$ cat src/rtl/instr_encode_loader.sv
// Instruction encoder and loader. It accepts RV32I field bundles, packs each into a 32-bit
// instruction word, and writes the words one at a time to consecutive word addresses of
// instruction memory, starting from a base address.
module instr_encode_loader (
    input  logic        clk,
    input  logic        rst_n,
    input  logic        start,
    input  logic [31:0] base_addr,
    input  logic        in_valid,
    output logic        in_ready,
    input  logic [2:0]  fmt,
    input  logic [6:0]  opcode,
    input  logic [4:0]  rd,
    input  logic [4:0]  rs1,
    input  logic [4:0]  rs2,
    input  logic [2:0]  funct3,
    input  logic        funct7_5,
    input  logic [31:0] imm,
    input  logic        last,
    output logic        mem_we,
    output logic [31:0] mem_addr,
    output logic [31:0] mem_wdata,
    input  logic        mem_ack,
    output logic        busy,
    output logic        done,
    output logic        err,
    output logic [15:0] count
);

    typedef enum logic [1:0] {
        ST_IDLE   = 2'd0,
        ST_ACCEPT = 2'd1,
        ST_WRITE  = 2'd2,
        ST_DONE   = 2'd3
    } state_t;

    localparam logic [2:0] FMT_R = 3'd0;
    localparam logic [2:0] FMT_I = 3'd1;
    localparam logic [2:0] FMT_S = 3'd2;
    localparam logic [2:0] FMT_B = 3'd3;
    localparam logic [2:0] FMT_U = 3'd4;
    localparam logic [2:0] FMT_J = 3'd5;

    state_t      state_q;
    logic [31:0] addr_q;
    logic [31:0] wdata_q;
    logic        last_q;
    logic [15:0] count_q;
    logic        err_q;

    logic [31:0] enc_d;
    logic        fmt_legal_d;
    logic        is_shift_imm;

    // Immediate shifts carry the shift type in bit 30 and take only a 5-bit shift amount.
    assign is_shift_imm = (opcode == 7'b0010011) && ((funct3 == 3'b001) || (funct3 == 3'b101));

    always_comb begin
        enc_d       = 32'd0;
        fmt_legal_d = 1'b1;
        case (fmt)
            FMT_R: enc_d = {(funct7_5 ? 7'b0100000 : 7'b0000000), rs2, rs1, funct3, rd, opcode};
            FMT_I: begin
                if (is_shift_imm)
                    enc_d = {1'b0, funct7_5, 5'b00000, imm[4:0], rs1, funct3, rd, opcode};
                else
                    enc_d = {imm[11:0], rs1, funct3, rd, opcode};
            end
            FMT_S: enc_d = {imm[11:5], rs2, rs1, funct3, imm[4:0], opcode};
            FMT_B: enc_d = {imm[12], imm[10:5], rs2, rs1, funct3, imm[4:1], imm[11], opcode};
            FMT_U: enc_d = {imm[31:12], rd, opcode};
            FMT_J: enc_d = {imm[20], imm[10:1], imm[11], imm[19:12], rd, opcode};
            default: fmt_legal_d = 1'b0;
        endcase
    end

    always_ff @(posedge clk or negedge rst_n) begin
        if (!rst_n) begin
            state_q <= ST_IDLE;
            addr_q  <= 32'd0;
            wdata_q <= 32'd0;
            last_q  <= 1'b0;
            count_q <= 16'd0;
            err_q   <= 1'b0;
        end else begin
            case (state_q)
                ST_IDLE: begin
                    if (start) begin
                        addr_q  <= {base_addr[31:2], 2'b00};
                        count_q <= 16'd0;
                        err_q   <= 1'b0;
                        state_q <= ST_ACCEPT;
                    end
                end
                ST_ACCEPT: begin
                    if (in_valid) begin
                        if (fmt_legal_d) begin
                            wdata_q <= enc_d;
                            last_q  <= last;
                            state_q <= ST_WRITE;
                        end else begin
                            // An illegal bundle is dropped, but its last flag still ends the session.
                            err_q <= 1'b1;
                            if (last)
                                state_q <= ST_DONE;
                        end
                    end
                end
                ST_WRITE: begin
                    if (mem_ack) begin
                        addr_q <= addr_q + 32'd4;
                        if (count_q != 16'hFFFF)
                            count_q <= count_q + 16'd1;
                        state_q <= last_q ? ST_DONE : ST_ACCEPT;
                    end
                end
                ST_DONE: state_q <= ST_IDLE;
                default: state_q <= ST_IDLE;
            endcase
        end
    end

    // Every output decodes directly from registered state, so a reset takes effect at once.
    assign in_ready  = (state_q == ST_ACCEPT);
    assign mem_we    = (state_q == ST_WRITE);
    assign mem_addr  = addr_q;
    assign mem_wdata = wdata_q;
    assign busy      = (state_q != ST_IDLE);
    assign done      = (state_q == ST_DONE);
    assign err       = err_q;
    assign count     = count_q;

endmodule

$ cat config.mk
export PLATFORM = asap7
export DESIGN_NAME = instr_encode_loader
export DESIGN_NICKNAME = d
export VERILOG_FILES = /design/src/rtl/instr_encode_loader.sv
export SDC_FILE = /design/constraint.sdc
export NUM_CORES = 1
export LEC_CHECK = 0
export BUFFER_PORTS_ARGS = -buffer_cell BUFx4_ASAP7_75t_R
export CAP_MARGIN = 20
export CELL_PAD_IN_SITES_DETAIL_PLACEMENT = 0
export CELL_PAD_IN_SITES_GLOBAL_PLACEMENT = 2
export CORE_MARGIN = 1
export CORE_UTILIZATION = 35
export CORNER = TC
export DETAILED_ROUTE_END_ITERATION = 10
export GPL_TIMING_DRIVEN = 0
export PLACE_DENSITY = 0.83
export SYNTH_ARGS = -nofsm -noshare
export SYNTH_HDL_FRONTEND = slang
export SYNTH_SLANG_ARGS = --single-unit
$ cat constraint.sdc
# times in ps, capacitances in fF
create_clock -name clk -period 720 [get_ports clk]
set_input_delay 180 -clock clk [delete_from_list [all_inputs] [get_ports clk]]
set_output_delay 180 -clock clk [all_outputs]
set_load 1 [all_outputs]
==> impl_metrics.toml, run 1 <==
[synthesis]
synthArstFlopShare_pct = 100
synth_flop_type = "DFFASRHQNx1_ASAP7_75t_R"
netlist-cell-type-count = 33
syn_area_per_cell_sq_um = 0.133
synthesis.instances = 562
synthesis.area_sq_um = 74.6
synth.ff_latch_count = 82
synth-warning-count = 1
ys_seq_area_share_pct = 41.7

[power]
power_report.internal_total_uw = 483
power.ir.vdd_worst_mv = 1.71
sequentialPowerShare_pct = 33.8
power_frac_comb_pct = 55.7
clkPwrFrac_pct = 10.4
power.density_mw_per_mm2 = 7800
power.switching_uw = 304
switching_share_pct = 38.6
reported_leakage_power_nw = 75.3

[clock_tree]
cts.hold.buffers_added = 0
post_cts.resized_instances = 0
number_of_setup_buffers_added_after_cts = 0
worstSkewPairLatency_ps = 66
cts_num_sinks = 82
tritoncts = "done"
clock_tree.buffer_depth = 2
cts-htree-levels = 3
clk_pin_slew_worst_paths_ps = 27
cts_buffer_count = 9
clockRootBuffer = "BUFx4_ASAP7_75t_R"

[setup_path]
regToRegEndpoint = "mem_addr[29]"
reg2reg_slack_ps = 360
worst_setup_path_end_kind = "output port"
rr_worst_depth = 8
crit_arrival_ps = 396
critPathLaunchType = "flop"
worst-endpoint-required_ps = 540
worst-path-max-fanout = 10
r2r_start = "state_q[1]"
critPathKind = "flop to output port"

[drt]
postRouteWirelength_mm = 2.19
vias = 6560
route.antenna.remaining_nets = 0
drt-pass1-iter-count = 4
dr.first_iter.drc_count = 189
drcViolationCount = 0
routed_wire_per_std_cell_um = 2.32
vias_per_cell = 6.96

[global_route]
grt_start_max_net_pins = 83
final_global_route_overflow_total = 0
grt_first_pass_wirelength_mm = 3.34
first_global_vias = 6197
grtUsageTotal_pct = 9.49

[worst_hold_path]
holdCritStartpoint = "mem_wdata[20]"
holdPathStages = 1
hold_end = "mem_wdata[20]"
hold_path.class = "flop to flop"

[floorplanning]
floorplan.die_area_sq_um = 276
chipHeight_um = 16.6
die_width_um = 16.6
core_area_sq_um = 208
io-pin-count = 184
floorplan.rows = 53
initial_utilization_pct = 35.9

[sta]
layout_worst_path_cycle_share_pct = 80.0
worst_slew_margin_rel_pct = 33.8
finalCriticalPeriod_ps = 576
rsz0062_at_grt = "false"
achievable-frequency_ghz = 1.74
finalMaxSlewViolations = 0
report.final.setup_viol = 0
fin_tns_setup_ps = 0
worst_pin_slew_ps = 212
largest_clock_skew_in_the_final_design_ps = 5.11
hold_violations = 0

[placement]
placedCellCount = 926
port_buffers = 176
gp_routability_congestion = 0.596
dp_hpwl_mm = 1.68

[final_layout]
drive_gt1_share_pct = 40.0
fin_util_pct = 48.5
finish.net_count = 930
final_cell_count_no_fill = 942
diodes_inserted = 0
flow.area_growth_from_synthesis_pct = 35.2

[run_status]
run_status = "finished clean"

[run]
max_cap_viol_count = 0
-- worst max-delay path: stages, from the launching register on --
cell                     delay, ps
DFFASRHQNx1_ASAP7_75t_R         57
BUFx2_ASAP7_75t_R               36
INVx1_ASAP7_75t_R               28
NAND2x1_ASAP7_75t_R             57
INVx1_ASAP7_75t_R               28
BUFx2_ASAP7_75t_R               39
BUFx3_ASAP7_75t_R               41
BUFx4_ASAP7_75t_R               36
-- power by group through the flow --
stage                     combinational [mW]  clock [mW]  sequential (mW)
final                                  0.439      0.0822            0.266
after global routing                   0.462      0.0886            0.271
after CTS                              0.443      0.0842            0.266
after detailed placement               0.441           0            0.270
after global placement                 0.439           0            0.269
after floorplan                        0.278           0            0.263
-- flip-flops by register name, indices dropped and copies added (netlist names) --
name,flops
last_q,1
state_q,2
count,16
mem_addr,30
mem_wdata,32
err,1
-- metal layers --
metal | GRT usage, % | up-vias | share of wire [%] | wire [um]
M1 | - | 2434 | - | -
M2 | 21.2 | 3600 | 38 | 830
M3 | 18.0 | 437 | 46 | 1020
M4 | 5.11 | 89 | 12 | 273
M5 | 2.43 | 0 | 3.1 | 68
M6 | 0 | 0 | 0 | 0
M7 | 0 | - | 0 | 0
-- cells in the mapped netlist (9+ instances only) --
master	number	share of area, %
OAI21x1_ASAP7_75t_R	18	2.8
OA21x2_ASAP7_75t_R	55	7.5
AND3x1_ASAP7_75t_R	13	1.5
AOI21x1_ASAP7_75t_R	14	2.2
AO21x1_ASAP7_75t_R	44	5.2
OR2x2_ASAP7_75t_R	12	1.4
DFFASRHQNx1_ASAP7_75t_R	82	42
AO22x1_ASAP7_75t_R	10	1.8
AO32x1_ASAP7_75t_R	9	1.4
INVx1_ASAP7_75t_R	97	5.7
AND2x2_ASAP7_75t_R	21	2.5
NOR2x1_ASAP7_75t_R	12	1.4
BUFx2_ASAP7_75t_R	33	3.2
AO221x1_ASAP7_75t_R	25	4.9
OR4x1_ASAP7_75t_R	20	2.7
OR3x1_ASAP7_75t_R	25	2.9
NAND2x1_ASAP7_75t_R	20	2.3
-- cell type report --
cell class | instances | area [sq um]
Timing Repair Buffer | 176 | 18.0
Tie cell | 84 | 3.67
Inverter | 97 | 4.24
Multi-Input combinational cell | 343 | 36.3
Tap cell | 106 | 3.09
Buffer | 38 | 2.90
Sequential cell | 82 | 31.1
Clock buffer | 10 | 1.09
Clock inverter | 6 | 0.496
Fill cell | 1188 | 107
-- worst max path at each step --
stage | endpoint | from | slack, ps
after floorplan | mem_we | state_q[1] | 305
after global placement | mem_we | state_q[1] | 223
after detailed placement | mem_we | state_q[1] | 218
after CTS | mem_we | state_q[1] | 141
after global routing | mem_we | state_q[1] | 126
final | mem_we | state_q[1] | 144
-- through the flow --
| step | total power [mW] | instance area (sq um) | worst slack, ps | hold slack (ps) |
|---|---|---|---|---|
| finish | 0.787 | 101 | 144 | 59.8 |
| global route | 0.821 | 101 | 126 | 60.2 |
| CTS | 0.793 | 101 | 141 | 58.9 |
| detailed placement | 0.711 | 99.2 | 218 | 58.9 |
| global placement | 0.708 | 99.2 | 223 | 58.1 |
| floorplan | 0.540 | 78.2 | 305 | 56.0 |
-- cells in the final DEF (no fill, tap or decap), drive strengths merged, types with 5 or more instances in the layout --
| cell | instances |
|---|---|
| OAI22 | 7 |
| OR4 | 21 |
| OR2 | 12 |
| AO22 | 11 |
| OA21 | 55 |
| AO221 | 25 |
| OA22 | 5 |
| AND2 | 21 |
| TIEHI | 82 |
| OAI21 | 18 |
| OA211 | 7 |
| AO21 | 44 |
| NAND2 | 20 |
| OR3 | 25 |
| NOR2 | 12 |
| AND3 | 13 |
| BUF | 224 |
| INV | 103 |
| AO32 | 9 |
| AOI21 | 14 |
| DFFASRHQN | 82 |
| OR5 | 7 |
-- kinds of logic (layout without fill, tap and decap cells) --
kind of cell / after synthesis / count (layout) / share of synthesized area, %
AND/OR/NAND/NOR: 143 / 143 / 18.2
AO/OA/AOI/OAI: 200 / 200 / 30.4
other: 2 / 84 / 0.117
flip-flops: 82 / 82 / 41.7
buffers and inverters: 135 / 327 / 9.58
No activity file was read; power rests on OpenSTA's default activity.
==> run 2: changes to the inputs <==
--- a/config.mk
+++ b/config.mk
@@ -10,11 +10,11 @@
 export CELL_PAD_IN_SITES_DETAIL_PLACEMENT = 0
 export CELL_PAD_IN_SITES_GLOBAL_PLACEMENT = 2
 export CORE_MARGIN = 1
-export CORE_UTILIZATION = 35
+export CORE_UTILIZATION = 30
 export CORNER = TC
 export DETAILED_ROUTE_END_ITERATION = 10
 export GPL_TIMING_DRIVEN = 0
-export PLACE_DENSITY = 0.83
+export PLACE_DENSITY = 0.76
 export SYNTH_ARGS = -nofsm -noshare
 export SYNTH_HDL_FRONTEND = slang
 export SYNTH_SLANG_ARGS = --single-unit
==> constraint.sdc (replaced) <==
# times in ps, capacitances in fF
create_clock -name clk -period 510 [get_ports clk]
set_input_delay 127.5 -clock clk [delete_from_list [all_inputs] [get_ports clk]]
set_output_delay 127.5 -clock clk [all_outputs]
set_load 1 [all_outputs]
==> impl_metrics.toml, run 2 (same netlist as run 1, synthesis figures left out) <==
[setup_path]
timing.critical_path.cells = "BUFx2 > INVx1 > NAND2x2 > INVx1 > BUFx2 > BUFx3 > BUFx4"
crit_path_top_delay_cell = "DFFASRHQNx1_ASAP7_75t_R"
regToRegEndpoint = "mem_addr[25]"
worst-endpoint-required_ps = 383
crit_arrival_ps = 355
rr_worst_depth = 8
critPathLaunchType = "flop"
r2r_start = "state_q[1]"
worst-path-max-fanout = 10
worst_setup_path_end_kind = "output port"
reg2reg_slack_ps = 149
cpPeakStageDelay_ps = 57
critPathKind = "flop to output port"

[final_layout]
area.sequential_sq_um = 31.1
number_of_fillers_in_the_final_layout = 1285
flow.area_growth_from_synthesis_pct = 35.8
multi_input_comb_area_sq_um = 36.3
flip_flop_count_of_the_largest_register_all_copies_and_words_added = 32
final_common_cell = "BUFx4_ASAP7_75t_R"
finish.net_count = 933
drive_gt1_share_pct = 40.2
most-common-layout-cells = "185 x BUFx4_ASAP7_75t_R, 97 x INVx1_ASAP7_75t_R, 82 x DFFASRHQNx1_ASAP7_75t_R, 82 x TIEHIx1_ASAP7_75t_R, 55 x OA21x2_ASAP7_75t_R"
diodes_inserted = 0

[sta]
finalMaxSlewViolations = 0
report.final.setup_viol = 0
fin_tns_setup_ps = 0
finalCriticalPeriod_ps = 483
worst_pin_slew_ps = 231
layout_worst_path_cycle_share_pct = 94.6
rsz0062_at_grt = "false"
achievable-frequency_ghz = 2.07
worst_slew_margin_rel_pct = 27.9
hold_violations = 0
largest_clock_skew_in_the_final_design_ps = 4.62

[drt]
detailroute.wirelength.m3_mm = 1.02
topRoutingLayerUsed = "M5"
route.layer.m2.wl_um = 917
m4WireLength_um = 288
dr.first_iter.drc_count = 181
vias = 6716
drcViolationCount = 0
routed_wire_per_std_cell_um = 2.41
postRouteWirelength_mm = 2.30
route.antenna.remaining_nets = 0
drt-pass1-iter-count = 5
vias_per_cell = 7.04

[worst_hold_path]
hold_end = "mem_wdata[20]"
holdPathStages = 1
hold_path.class = "flop to flop"
holdCritStartpoint = "mem_wdata[20]"

[global_route]
grtUsageTotal_pct = 8.59
first_global_vias = 6291
grt_first_pass_wirelength_mm = 3.44
final_global_route_overflow_total = 0
grt_start_max_net_pins = 83

[floorplanning]
floorplan.die_area_sq_um = 316
core_area_sq_um = 246
initial_utilization_pct = 30.3
die_width_um = 17.8
io-pin-count = 184
floorplan.rows = 58
chipHeight_um = 17.8

[clock_tree]
clk_pin_slew_worst_paths_ps = 26
tritoncts = "done"
cts_num_sinks = 82
worstSkewPairLatency_ps = 65
cts-htree-levels = 3
clock_tree.buffer_depth = 2
cts.hold.buffers_added = 0
clockRootBuffer = "BUFx4_ASAP7_75t_R"
cts_buffer_count = 9

[placement]
gp_routability_congestion = 0.551
dp_hpwl_mm = 1.77
port_buffers = 176

[power]
power.ir.vdd_worst_mv = 2.88
reported_leakage_power_nw = 75.7
finalPower_mw = 1.12
power.density_mw_per_mm2 = 11000

[run]
max_cap_viol_count = 0

[run_status]
run_status = "finished clean"
-- run 2: worst max-delay path, delay by kind of cell (launching register included) --
kind | cells | cell delay [ps]
simple gates | 1 | 22
flops | 1 | 57
buf+inv | 6 | 206
-- run 2: worst max-delay path by stage --
| stage | to | slack [ps] | start |
|---|---|---|---|
| 5_1_grt | mem_we | 10 | state_q[1] |
| 6_report | mem_we | 27 | state_q[1] |
| 4_1_cts | mem_we | 7 | state_q[1] |
| 3_3_place_gp | mem_we | 63 | state_q[1] |
| 3_5_place_dp | mem_we | 60 | state_q[1] |
| 2_1_floorplan | mem_we | 148 | state_q[1] |
-- run 2: where the power goes --
group	switching (mW)	internal [mW]	leakage (nW)	total, mW
clock network	0.0662	0.0473	1.74	0.114
logic	0.289	0.337	59.8	0.626
registers	0.0724	0.304	14.1	0.377
-- run 2: timing repair --
action	4_1_cts	5_1_grt
setup buffers	0	3
cloned	0	0
endpoints found under the setup margin	1	1
gates resized for setup	1	0
pin swaps	0	1
-- run 2: per-stage QoR --
step                hold slack (ps)  area, sq um  setup WS [ps]  utilization (%)  instances
floorplan                      56.0         78.2            148                -        644
global placement               58.1         99.5           63.0             40.4        936
detailed placement             58.8         99.5           59.8             40.4        936
CTS                            58.0          101           7.47             41.1        951
global route                   61.2          101           9.54             41.2        954
finish                         58.5          101           27.4             41.2        954
-- run 2: cell type report --
class / count / share of cell area [%]
multi-input combinational: 343 / 35.9
timing repair buffer: 179 / 18.0
clock inverter: 2 / 0.144
tap: 116 / 3.34
sequential: 82 / 30.7
inverter: 97 / 4.19
buffer: 38 / 2.86
tie: 84 / 3.63
clock buffer: 13 / 1.32
-- run 2: per-layer routing --
metal	GRT usage [%]	vias up
M7	0	-
M6	0	0
M5	2.31	0
M4	4.51	86
M3	15.8	461
M2	19.9	3730
M1	-	2439
==> run 3: changes to the inputs <==
--- a/config.mk
+++ b/config.mk
@@ -14,7 +14,7 @@
 export CORNER = TC
 export DETAILED_ROUTE_END_ITERATION = 10
 export GPL_TIMING_DRIVEN = 0
-export PLACE_DENSITY = 0.76
+export PLACE_DENSITY = 0.78
 export SYNTH_ARGS = -nofsm -noshare
 export SYNTH_HDL_FRONTEND = slang
 export SYNTH_SLANG_ARGS = --single-unit
==> impl_metrics.toml, run 3 (same netlist as run 1, synthesis figures left out) <==
[final_layout]
final_cell_count_no_fill = 952
finish.net_count = 933
final_common_cell = "BUFx4_ASAP7_75t_R"
drive_gt1_share_pct = 40.1
multi_input_comb_area_sq_um = 36.3
fin_util_pct = 41.2
number_of_fillers_in_the_final_layout = 1316
area.sequential_sq_um = 31.1
most-common-layout-cells = "185 x BUFx4_ASAP7_75t_R, 97 x INVx1_ASAP7_75t_R, 82 x DFFASRHQNx1_ASAP7_75t_R, 82 x TIEHIx1_ASAP7_75t_R, 55 x OA21x2_ASAP7_75t_R"
flow.area_growth_from_synthesis_pct = 35.8
flip_flop_count_of_the_largest_register_all_copies_and_words_added = 32
diodes_inserted = 0

[sta]
worst_slew_margin_rel_pct = 17.4
worst_case_hold_slack_ps = 58.9
report.final.setup_viol = 0
fin_tns_setup_ps = 0
hold_violations = 0
largest_clock_skew_in_the_final_design_ps = 4.63
rsz0062_at_grt = "false"
finalCriticalPeriod_ps = 483
worst_pin_slew_ps = 264
layout_worst_path_cycle_share_pct = 94.6
finalMaxSlewViolations = 0
achievable-frequency_ghz = 2.07

[run]
max_cap_viol_count = 0

[power]
reported_leakage_power_nw = 75.8
power.density_mw_per_mm2 = 11000
finalPower_mw = 1.12
power.ir.vdd_worst_mv = 2.76

[drt]
route.antenna.remaining_nets = 0
postRouteWirelength_mm = 2.25
drcViolationCount = 0
vias = 6651
drt-pass1-iter-count = 4
dr.first_iter.drc_count = 193
vias_per_cell = 6.99
routed_wire_per_std_cell_um = 2.37

[placement]
port_buffers = 176
gp_routability_congestion = 0.553
placedCellCount = 936
dp_hpwl_mm = 1.75

[setup_path]
crit_arrival_ps = 355
worst-endpoint-required_ps = 383
worst_setup_path_end_kind = "output port"
critPathKind = "flop to output port"
reg2reg_slack_ps = 151
startpoint = "state_q[1]"
r2r_start = "state_q[1]"
worst-path-max-fanout = 10
critPathLaunchType = "flop"

[global_route]
first_global_vias = 6342
grt_start_max_net_pins = 83
final_global_route_overflow_total = 0
grtUsageTotal_pct = 8.54
grt_first_pass_wirelength_mm = 3.45

[floorplanning]
die_width_um = 17.8
io-pin-count = 184
floorplan.rows = 58
chipHeight_um = 17.8
initial_utilization_pct = 30.3
floorplan.die_area_sq_um = 316
core_area_sq_um = 246

[clock_tree]
cts_buffer_count = 9
worstSkewPairLatency_ps = 65
cts-htree-levels = 3
cts_num_sinks = 82
clock_tree.buffer_depth = 2
tritoncts = "done"
clockRootBuffer = "BUFx4_ASAP7_75t_R"
clk_pin_slew_worst_paths_ps = 25

[run_status]
run_status = "finished clean"

[worst_hold_path]
holdCritStartpoint = "mem_wdata[20]"
hold_path.class = "flop to flop"
==> run 3: final cells by class <==
cell class / count / area share, %
multi-input cells: 343 / 35.9
flip-flops and latches: 82 / 30.7
repair buffers: 179 / 18.0
inverters: 97 / 4.19
tie cells: 84 / 3.63
well taps: 116 / 3.34
plain buffers: 38 / 2.86
clock buffers: 11 / 1.31
clock inverters: 2 / 0.144
==> run 3: final timing paths <==
check	endpoint	depth (start not counted)
max	mem_we	7
min	mem_wdata[20]	1
max reg2reg	mem_addr[25]	8
min reg2reg	mem_wdata[20]	1
max in group asynchronous	mem_wdata[19]	1
min in group asynchronous	mem_addr[12]	1
==> run 3: stage by stage <==
stage | cell area [sq um] | setup slack (ps)
5_1_grt | 101 | 9.11
2_1_floorplan | 78.2 | 148
3_3_place_gp | 99.5 | 62.5
3_5_place_dp | 99.5 | 61.6
6_report | 101 | 27.4
4_1_cts | 101 | 6.93
==> run 3: report_power, final <==
part / internal [mW] / switching [mW] / total [mW]
registers: 0.304 / 0.0721 / 0.377
logic: 0.337 / 0.289 / 0.626
clock network: 0.0498 / 0.0649 / 0.115
total: 0.691 / 0.426 / 1.12
==> run 3: repair_timing <==
action / CTS / global route
resized for setup: 1 / 0
endpoints found under the setup margin: 1 / 1
pin swaps: 0 / 1
setup buffers: 0 / 3
hold buffers: 0 / 0
==> run 3: worst max-delay path, cell delays in order, from the launching register on <==
cell,delay [ps]
DFFASRHQNx1_ASAP7_75t_R,57
BUFx2_ASAP7_75t_R,36
INVx1_ASAP7_75t_R,33
NAND2x2_ASAP7_75t_R,21
INVx1_ASAP7_75t_R,19
BUFx2_ASAP7_75t_R,37
BUFx3_ASAP7_75t_R,44
BUFx4_ASAP7_75t_R,36
==> run 3: per-layer routing <==
metal | track usage, % | wire [um] | vias to the layer above
M1 | - | - | 2437
M6 | 0 | 0 | 0
M2 | 19.5 | 868 | 3654
M4 | 4.16 | 282 | 80
M7 | 0 | 0 | -
M3 | 16.0 | 1020 | 480
M5 | 2.41 | 76 | 0
